### src/rtl/pdm_decimator.sv
// PDM-to-PCM receive path: 3rd-order CIC decimator (R = 2**LOG2_DECIM), output saturation,
// warm-up suppression. Define PDM_DEC_SYNC_EN to add a 2-flop input synchronizer.
module pdm_decimator #(
    parameter int unsigned N          = 12,
    parameter int unsigned LOG2_DECIM = 5
) (
    input  logic         clk,
    input  logic         rst_n,
    input  logic         pdm_in,
    input  logic         pdm_ce,
    output logic [N:0]   pcm_out,
    output logic         pcm_valid
);

    localparam int unsigned W   = 3 * LOG2_DECIM + 1;
    localparam int unsigned Msb = 3 * LOG2_DECIM;

    localparam logic [LOG2_DECIM-1:0] CntOne = LOG2_DECIM'(1);
    localparam logic [LOG2_DECIM-1:0] CntMax = '1;
    localparam logic [1:0]            WarmDone = 2'd2;

    logic bit_s;
    logic ce_s;

`ifdef PDM_DEC_SYNC_EN
    logic [1:0] bit_sync_q;
    logic [1:0] ce_sync_q;

    // Enable rides the same two flops as the data bit to keep them aligned.
    always_ff @(posedge clk) begin
        if (!rst_n) begin
            bit_sync_q <= 2'b00;
            ce_sync_q  <= 2'b00;
        end else begin
            bit_sync_q <= {bit_sync_q[0], pdm_in};
            ce_sync_q  <= {ce_sync_q[0], pdm_ce};
        end
    end

    assign bit_s = bit_sync_q[1];
    assign ce_s  = ce_sync_q[1];
`else
    assign bit_s = pdm_in;
    assign ce_s  = pdm_ce;
`endif

    logic [W-1:0]          i1_q, i1_d;
    logic [W-1:0]          i2_q, i2_d;
    logic [W-1:0]          i3_q, i3_d;
    logic [W-1:0]          d1_q, d2_q, d3_q;
    logic [W-1:0]          c1, c2, c3;
    logic [LOG2_DECIM-1:0] cnt_q, cnt_d;
    logic                  dec_q, dec_d;
    logic [1:0]            warm_q;
    logic [N:0]            pcm_q, sample;
    logic                  valid_q;
    logic [W-1:0]          x;
    logic                  unused_c3;

    assign x = {{(W-1){1'b0}}, bit_s};

    always_comb begin
        i1_d  = i1_q + x;
        i2_d  = i2_q + i1_d;
        i3_d  = i3_q + i2_d;
        cnt_d = cnt_q + CntOne;
        dec_d = ce_s && (cnt_q == CntMax);
    end

    // Comb section works on the integrator state latched at the decimation edge, so the
    // integrators may keep absorbing bits on the same clock.
    always_comb begin
        c1 = i3_q - d1_q;
        c2 = c1 - d2_q;
        c3 = c2 - d3_q;
        if (c3[Msb]) begin
            sample = '1;
        end else begin
            sample = c3[Msb-1 -: N+1];
        end
    end

    assign unused_c3 = ^c3;

    always_ff @(posedge clk) begin
        if (!rst_n) begin
            i1_q    <= '0;
            i2_q    <= '0;
            i3_q    <= '0;
            d1_q    <= '0;
            d2_q    <= '0;
            d3_q    <= '0;
            cnt_q   <= '0;
            dec_q   <= 1'b0;
            warm_q  <= 2'd0;
            pcm_q   <= '0;
            valid_q <= 1'b0;
        end else begin
            if (ce_s) begin
                i1_q  <= i1_d;
                i2_q  <= i2_d;
                i3_q  <= i3_d;
                cnt_q <= cnt_d;
            end
            dec_q   <= dec_d;
            valid_q <= dec_q && (warm_q == WarmDone);
            if (dec_q) begin
                d1_q  <= i3_q;
                d2_q  <= c1;
                d3_q  <= c2;
                pcm_q <= sample;
                if (warm_q != WarmDone) begin
                    warm_q <= warm_q + 2'd1;
                end
            end
        end
    end

    assign pcm_out   = pcm_q;
    assign pcm_valid = valid_q;

endmodule

### config.mk
export PLATFORM = asap7
export DESIGN_NAME = pdm_decimator
export DESIGN_NICKNAME = d
export VERILOG_FILES = /design/src/rtl/pdm_decimator.sv
export SDC_FILE = /design/constraint.sdc
export NUM_CORES = 1
export LEC_CHECK = 0
export ABC_AREA = 1
export ABC_CLOCK_PERIOD_IN_PS = 670
export BUFFER_PORTS_ARGS = -buffer_cell BUFx4_ASAP7_75t_R
export CAP_MARGIN = 20
export CORE_ASPECT_RATIO = 1.75
export CORE_MARGIN = 1
export CORE_UTILIZATION = 58
export CORNER = TC
export CTS_CLUSTER_SIZE = 30
export DETAILED_ROUTE_END_ITERATION = 10
export MAX_ROUTING_LAYER = M5
export PLACE_DENSITY = 0.8
export SLEW_MARGIN = 20
export SYNTH_ARGS = -nofsm -noshare
export SYNTH_HDL_FRONTEND = slang
export SYNTH_SLANG_ARGS = --single-unit
### constraint.sdc
# times in ps, capacitances in fF
create_clock -name clk -period 670 [get_ports clk]
set_input_delay 67 -clock clk [delete_from_list [all_inputs] [get_ports clk]]
set_output_delay 67 -clock clk [all_outputs]
set_load 5 [all_outputs]
==> results of run 1 <==
## synth_stat cells (7+ instances only)
library cell	count
NAND2x1	131
FAx1	16
AND3x1	11
NAND3x1	19
NOR2x2	7
BUFx2	40
NAND2x2	17
XOR2x2	58
AND2x2	19
XNOR2x2	19
NOR3x1	7
OA211x2	11
INVx2	13
AOI21x1	149
OAI21x1	101
OA21x2	111
NOR2x1	137
INVx1	210
DFFHQNx1	118
AO21x1	67
## cells by family (layout without fill, tap and decap cells)
logic type,after synthesis,count (layout),synth area share
xor+xnor,78,78,0.0839
fa+ha+maj,20,20,0.0254
simple gates,362,362,0.236
buf+inv,271,301,0.0931
compound gates,451,451,0.332
flops,118,118,0.230
## layer usage
layer	up-vias	share of wire	track usage	wire (um)
M4	26	0.030	0.0197	72
M2	5322	0.32	0.164	764
M1	4166	-	-	-
M5	0	0.014	0.0226	34
M3	166	0.64	0.247	1520
M7	-	0	-	0
M6	0	0	-	0
## sequential cells by signal (all words and copies together) (netlist names)
register and cells:
cnt_q 5, pcm_out 13, d3_q 16, dec_q 1, i3_q 16, i1_q 16, pcm_valid 1, i2_q 16
warm_q 2, d1_q 16, d2_q 16
## repair_timing
item                                    in CTS  in global routing
cloned                                       0                  0
pin swaps                                    1                 10
setup buffers                                0                  8
endpoints found under the setup margin      11                 15
resized for setup                            0                  1
## power by group
group | switching (mW) | internal (mW)
clock | 0.0896 | 0.156
sequential | 0.0136 | 0.223
combinational | 0.372 | 0.234
total | 0.475 | 0.613
## critical path, cell delays in order, from the launching register on
cell	delay, ps
DFFHQNx1	56
INVx2	17
NOR2x2	14
FAx1	65
INVx1	23
FAx1	28
FAx1	34
INVx1	21
FAx1	62
INVx1	26
FAx1	30
FAx1	31
INVx1	20
NOR3x1	21
OAI21x1	16
NOR2x1	17
AOI21x1	16
OAI21x1	26
NAND2x1	14
AOI21x1	14
XOR2x2	32
BUFx6f	24
AOI21x1	14
## per-stage QoR
step,worst slack (ps),hold slack [ps]
final,27.1,35.7
after global routing,-4.14,33.0
after CTS,1.30,35.8
after detailed placement,2.62,52.5
after global placement,7.63,51.7
after floorplan,-5.26,50.4
## layout by cell type, fill, tap and decap left out, types with 24 or more instances in the layout
master / synthesis / routed
BUFx3: 2 / 24
NOR2x1: 137 / 136
XOR2x2: 58 / 58
INVx1: 210 / 207
AO21x1: 67 / 67
DFFHQNx1: 118 / 117
OAI21x1: 101 / 101
AOI21x1: 149 / 149
NAND2x1: 131 / 131
OA21x2: 111 / 111
## final timing paths
check	start	endpoint	slack, ps	depth (start not counted)
worst min-delay path	pdm_ce	i2_q[15]	36	2
worst max register to register	i3_q[0]	pcm_out[7]	27	22
worst min register to register	i2_q[4]	i2_q[4]	53	1
worst max-delay path	i3_q[0]	pcm_out[7]	27	22
## cell type report
| cell class | instances | area [sq um] |
|---|---|---|
| fillers | 1425 | 94.7 |
| clock inverters | 4 | 0.292 |
| flip-flops and latches | 118 | 34.4 |
| multi-input cells | 911 | 101 |
| inverters | 225 | 10.1 |
| repair buffers | 44 | 4.27 |
| well taps | 156 | 4.55 |
| clock buffers | 28 | 5.15 |
==> flow_summary.ini, run 1 <==
[clock_tree]
clkLatencyLatePin_ps = 86
cts.sinks = 118
numCtsBuffers = 17
cts_tree = built
hold_buffers = 0
clock_path_buffers = 2
cts_max_level = 4
cts_root_buf = BUFx4
clk_pin_slew_ps = 14

[global_route]
grt.total_usage = 0.125
grt_pass1_wl_um = 4110
grt_max_degree = 73
globalRouteOverflowTotal = 0
grt_pass1_vias = 9657

[floorplanning]
start_util = 0.586
rows = 78
dieArea_sq_um = 328
die_h_um = 23.2
io_pins = 18
core_sq_um = 255
fp.dieW_um = 14.1

[placed_design]
gp_congestion = 0.590
place_area_sq_um = 154
dpl.cell_count = 1446
port_buffers = 17
hpwlAfterDp_um = 1820

[sta]
max-slew-margin-rel = 0.289
hold_viol = 0
min_period_ps = 643
finalSetupTns_ps = 0
rsz0062_at_grt = true
skew_ps = 5.41
maxSlewViolCount = 0
setup_viol = 0
worstMarginPinSlew_ps = 228
timing.final.crit_share = 0.959
fmax_mhz = 1560

[power_and_ir_drop]
power_density_nw_per_um2 = 6800
leakagePower_nw = 137
finalPower_mw = 1.09
peakVddDrop_uv = 2250

[route]
drc = 0
ant_nets = 0
wl_per_cell_um = 1.61
drt_first_iter_violations = 120
dr.pass1.iters = 4
vias = 9680
vias_per_cell = 6.51
wirelength_um = 2400

[setup_path]
critPathKind = reg2reg
crit_path_start_kind = flop
end_kind = flop
worst-endpoint-required_ps = 741
arrival_ps = 714
critPathMaxFanout = 9

[synth]
syn_inst = 1300
async_flop_share = 0
ys_seq_area_frac = 0.230
ys.flop_type = DFFHQNx1
synth.distinct_cells = 38
synth_top_area_cell = DFFHQNx1
syn_nets = 1320
synth_top_area_share = 0.230
syn-cell-area_sq_um = 149
ys_ff_latch = 118
syn_avg_cell_area_sq_um = 0.115
synth_warnings = 1
synth.area.top_cells = DFFHQNx1 23%, AOI21x1 12%, NOR2x1 8.0%

[layout]
finish.utilization = 0.628
area_growth_pct = 7.18
design_area_sq_um = 160
final-instance-count-excl-fill = 1486
drive_gt1_frac = 0.264
diodes = 0
fin_nets = 1337

[job]
drv_cap = 0

[hold_path]
holdCritPathClass = in2reg

[outcome]
status = finished, final reports clean
Power figures use the tool's default switching activity.
==> inputs of run 2 (changes only) <==
ABC_AREA = not set   (was 1)
CORE_UTILIZATION = 59   (was 58)
CTS_BUF_LIST = BUFx8_ASAP7_75t_R   (was not set)
PLACE_DENSITY = 0.81   (was 0.8)
==> flow_summary.ini, run 2 <==
[synth]
synth_common_cells = 118 x DFFHQNx1, 110 x NAND2x1, 97 x INVx1
async_flop_share = 0
ys.flop_type = DFFHQNx1
ys_seq_area_frac = 0.252
syn_nets = 1083
syn-cell-area_sq_um = 137
synth.area.top_cells = DFFHQNx1 25%, XNOR2x2 11%, OA211x2 7.3%
synth.distinct_cells = 48
syn_avg_cell_area_sq_um = 0.128
synth_top_area_share = 0.252
synth.most_common_cell = DFFHQNx1
synth_warnings = 1
synth_top_area_cell = DFFHQNx1
ys_ff_latch = 118
syn_inst = 1063

[global_route]
grt_max_degree = 90
grt_pass1_vias = 9030
grt.total_usage = 0.125
globalRouteOverflowTotal = 0
grt_pass1_wl_um = 3800

[power_and_ir_drop]
finalPower_mw = 0.842
power_density_nw_per_um2 = 5470
peakVddDrop_uv = 2110
leakagePower_nw = 153

[setup_path]
end_kind = flop
critical_path.cell_chain = INVx2 > AND2x4 > FAx1 > INVx1 > FAx1 > FAx1 > INVx2 > OA21x2 > AND4x1 > AOI211x1 > AO211x2 > BUFx3 > AND4x1 > BUFx3 > AO211x2 > AO21x1 > AO31x2 > MAJx2 > AO222x2 > OA211x2 > MAJx2 > MAJx2 > XNOR2x1 > AOI221x1
r2r_cells = 24
worst-endpoint-required_ps = 715
reg2reg_slack_ps = -67
critPathKind = reg2reg
rr_startpoint = d1_q[0]
rr_endpoint = pcm_out[12]
crit_path_start_kind = flop
arrival_ps = 782
slowest_stage = DFFHQNx1
critPathLaunch = d1_q[0]
critPathMaxFanout = 6
max_stage_delay_ps = 57
critPathCapture = pcm_out[12]

[job]
drv_cap = 0

[floorplanning]
core_sq_um = 229
rows = 74
start_util = 0.597
io_pins = 18
fp.dieW_um = 13.5
dieArea_sq_um = 299
die_h_um = 22.1

[route]
drt_first_iter_violations = 130
vias = 9367
ant_nets = 0
wirelength_um = 2240
drc = 0
wl_per_cell_um = 1.69
vias_per_cell = 7.06
dr.pass1.iters = 4

[sta]
fmax_mhz = 1360
hold_viol = 0
max-slew-margin-rel = 0.401
maxSlewViolCount = 0
setup_viol = 19
worstMarginPinSlew_ps = 192
rsz0062_at_grt = true
timing.final.crit_share = 1.10
skew_ps = 4.46
finalSetupTns_ps = -987
finalWorstSetupSlack_ps = -66.6
min_period_ps = 737

[layout]
fillers = 1169
area_growth_pct = 12.7
final_common_cell = DFFHQNx1
design_area_sq_um = 154
diodes = 0
drive_gt1_frac = 0.482
mostFrequentLayoutCells = 117 x DFFHQNx1, 115 x BUFx3, 109 x NAND2x1
fin_nets = 1186
final-instance-count-excl-fill = 1327

[outcome]
status = finished with violations
failed_checks = negative setup slack

[clock_tree]
clk_pin_slew_ps = 16
clkLatencyLatePin_ps = 64
clock_path_buffers = 2
cts_max_level = 4
cts_tree = built
numCtsBuffers = 17
cts_root_buf = BUFx8
cts.sinks = 118

[hold_path]
holdCritPathClass = reg2reg
hold_start = pcm_out[12]

[placed_design]
gp_congestion = 0.542
port_buffers = 17
place_ws_ps = -89.4
dpl.cell_count = 1287
hpwlAfterDp_um = 1670
place_area_sq_um = 148
## run 2: what timing repair did
item | CTS | global route
resized for setup | 6 | 2
hold buffers | 0 | 0
setup buffers | 3 | 4
setup endpoints to repair | 20 | 20
pin swaps | 35 | 21
gates cloned | 1 | 0
## run 2: area by class of cell
| cell class | count | area (sq um) | area share |
|---|---|---|---|
| Multi-Input combinational cell | 796 | 94.2 | 0.612 |
| Tap cell | 148 | 4.32 | 0.0280 |
| Clock inverter | 12 | 0.933 | 0.00606 |
| Inverter | 99 | 4.49 | 0.0292 |
| Sequential cell | 118 | 34.4 | 0.224 |
| Clock buffer | 20 | 3.50 | 0.0227 |
| Timing Repair Buffer | 134 | 12.1 | 0.0785 |
## run 2: where the power goes
| group | internal [mW] | switching [mW] | leakage (nW) | total, mW |
|---|---|---|---|---|
| Combinational | 0.230 | 0.184 | 121 | 0.414 |
| Clock | 0.108 | 0.0901 | 5.80 | 0.198 |
| Sequential | 0.220 | 0.0104 | 26.1 | 0.230 |
| Total | 0.557 | 0.284 | 153 | 0.842 |
## run 2: cell families (layout without fill, tap and decap cells)
| family | Yosys count | after routing | synth area share |
|---|---|---|---|
| AOI/OAI and AO/OA | 291 | 291 | 0.262 |
| xor gates and xnor gates | 115 | 115 | 0.135 |
| adders and majority gates | 55 | 55 | 0.0615 |
| buffers and inverters | 150 | 265 | 0.0617 |
| DFF | 118 | 118 | 0.252 |
| and+or+nand+nor | 334 | 335 | 0.227 |
## run 2: how the worst min path moves through the flow
stage,to,slack (ps),cells after the start
2_1_floorplan,pcm_out[7],58,1
3_3_place_gp,dec_q,60,2
3_5_place_dp,pcm_out[12],60,1
4_1_cts,pcm_out[7],61,1
5_1_grt,i1_q[10],62,2
6_report,pcm_out[12],61,1
## run 2: per-layer routing
layer,vias to the layer above,GRT usage,wire length [um]
M5,0,0.0223,29
M2,5178,0.170,742
M7,-,-,0
M4,31,0.0223,100
M1,3901,-,-
M6,0,-,0
M3,257,0.241,1370
## run 2: per-stage QoR
step	hold WS [ps]	util
6_report	60.8	0.673
5_1_grt	62.3	0.673
4_1_cts	61.2	0.671
3_5_place_dp	59.9	0.649
3_3_place_gp	60.1	0.649
2_1_floorplan	57.9	-
## run 2: critical path: cells and delay by family (launching register included)
family	cells	cell delay [ps]
xor+xnor	1	21
simple gates	3	75
flops	1	57
compound gates	9	249
fa+ha+maj	6	206
buf+inv	5	105
==> inputs of run 3 (changes only) <==
ABC_AREA = 1   (was not set)
BUFFER_PORTS_ARGS = not set   (was -buffer_cell BUFx4_ASAP7_75t_R)
DONT_BUFFER_PORTS = 1   (was not set)
PLACE_DENSITY = 0.8   (was 0.81)
==> flow_summary.ini, run 3 (synthesis gave the netlist of run 1 again) <==
[outcome]
status = finished, final reports clean

[placed_design]
port_buffers = 0
hpwlAfterDp_um = 1810
place_area_sq_um = 151
dpl.cell_count = 1422
gp_congestion = 0.605
place_ws_ps = -9.60

[power_and_ir_drop]
p_switching_mw = 0.475
power_density_nw_per_um2 = 6610
finalPower_mw = 1.05
internal_power_mw = 0.571
combPwrFrac = 0.582
clockPowerShare = 0.193
pwr-share-seq = 0.225
p_sw_frac = 0.454
peakVddDrop_uv = 2300
leakagePower_nw = 133

[floorplanning]
fp.dieW_um = 14.0
io_pins = 18
start_util = 0.599
die_h_um = 23.0
core_sq_um = 249
dieArea_sq_um = 323
rows = 77

[sta]
fmax_mhz = 1530
hold_viol = 0
min_period_ps = 653
rsz0062_at_grt = true
timing.final.crit_share = 0.975
max-slew-margin-rel = 0.349
skew_ps = 6.85
finalWorstSetupSlack_ps = 17.0
worstMarginPinSlew_ps = 208
maxSlewViolCount = 0
finalSetupTns_ps = 0
setup_viol = 0

[route]
route.m3.wl_um = 1500
wirelength_um = 2380
wl_m4_um = 97
wl_per_cell_um = 1.61
ant_nets = 0
vias_per_cell = 6.51
dr.pass1.iters = 4
m2_length_um = 746
drc = 0
vias = 9628
drt_first_iter_violations = 76

[setup_path]
rr_endpoint = pcm_out[9]
end_kind = flop
r2r_cells = 23
rr_startpoint = i3_q[0]
worst-endpoint-required_ps = 720
critical_path.cell_chain = INVx2 > NOR2x2 > FAx1 > INVx1 > FAx1 > FAx1 > INVx1 > FAx1 > INVx1 > MAJx2 > AOI21x1 > NOR2x1 > AOI21x1 > BUFx3 > OAI21x1 > AOI21x1 > NOR2x1 > OAI21x1 > OAI21x1 > NOR2x1 > AOI21x1 > XOR2x2 > AOI21x1
arrival_ps = 703
crit_path_start_kind = flop
cp_common_cell = AOI21x1
critPathKind = reg2reg
reg2reg_slack_ps = 17
max_stage_delay_ps = 65
critPathMaxFanout = 7
slowest_stage = FAx1

[layout]
mostFrequentLayoutCells = 207 x INVx1, 149 x AOI21x1, 135 x NOR2x1
final_common_cell = INVx1
design_area_sq_um = 158
drive_gt1_frac = 0.262
final-instance-count-excl-fill = 1480
multi_input_area_sq_um = 101
area_growth_pct = 6.02
fillers = 1335
diodes = 0
fin_nets = 1333
seqCellArea_sq_um = 34.4

[clock_tree]
cts_tree = built
clkLatencyLatePin_ps = 67
cts_root_buf = BUFx8
cts_max_level = 4
clock_path_buffers = 2
cts.sinks = 118
clk_pin_slew_ps = 15
numCtsBuffers = 17

[global_route]
grt_pass1_vias = 9582
grt.total_usage = 0.124
grt_pass1_wl_um = 4020
globalRouteOverflowTotal = 0
grt_max_degree = 73

[hold_path]
whs_endpoint = i2_q[5]
min_path_cells = 1
holdCritPathClass = in2reg
hold_start = pdm_ce

[job]
drv_cap = 0
==> run 3: how the worst max path moves through the flow <==
stage | from | to | slack (ps)
3_3_place_gp | i3_q[0] | pcm_out[7] | 3
4_1_cts | i3_q[0] | pcm_out[11] | 1
2_1_floorplan | i3_q[0] | pcm_out[10] | -5
6_report | i3_q[0] | pcm_out[9] | 17
3_5_place_dp | i3_q[0] | pcm_out[7] | -10
5_1_grt | i3_q[0] | pcm_out[6] | -16
==> run 3: final cells by class <==
class,count,share of cell area
Tap cell,154,0.0284
Inverter,225,0.0641
Multi-Input combinational cell,912,0.640
Clock buffer,21,0.0232
Timing Repair Buffer,39,0.0214
Sequential cell,118,0.217
Clock inverter,11,0.00562
==> run 3: timing repair <==
action / in CTS / in global routing
pin swaps: 1 / 28
gates cloned: 0 / 1
setup buffers: 1 / 22
endpoints found under the setup margin: 13 / 16
hold buffers: 2 / 0
resized for setup: 0 / 2
endpoints found under the hold margin: 4 / 0
==> run 3: stage by stage <==
step	hold WS [ps]	util
2_1_floorplan	50.4	-
3_3_place_gp	52.5	0.607
3_5_place_dp	53.5	0.607
4_1_cts	5.37	0.626
5_1_grt	7.01	0.635
6_report	16.4	0.635
==> run 3: layer usage <==
layer  GRT usage  vias up  part of all wire
M7             -        -                 0
M6             -        0                 0
M1             -     4159                 -
M4        0.0183       23             0.041
M2         0.161     5241              0.31
M5        0.0243        0             0.014
M3         0.245      205              0.63
==> run 3: critical path: cells and delay by family, from the launching register on <==
family                     cells  cell delay, ps
adders and majority gates      5             195
AOI/OAI and AO/OA              8             157
buffers and inverters          5             110
and+or+nand+nor                4              69
DFF                            1              57
xor gates and xnor gates       1              44
==> run 3: power groups by stage <==
stage	clock [mW]	sequential [mW]	combinational (mW)
after floorplan	0	0.238	0.561
after global placement	0	0.242	0.575
after detailed placement	0	0.242	0.582
after CTS	0.205	0.236	0.584
after global routing	0.212	0.236	0.640
final	0.202	0.236	0.609
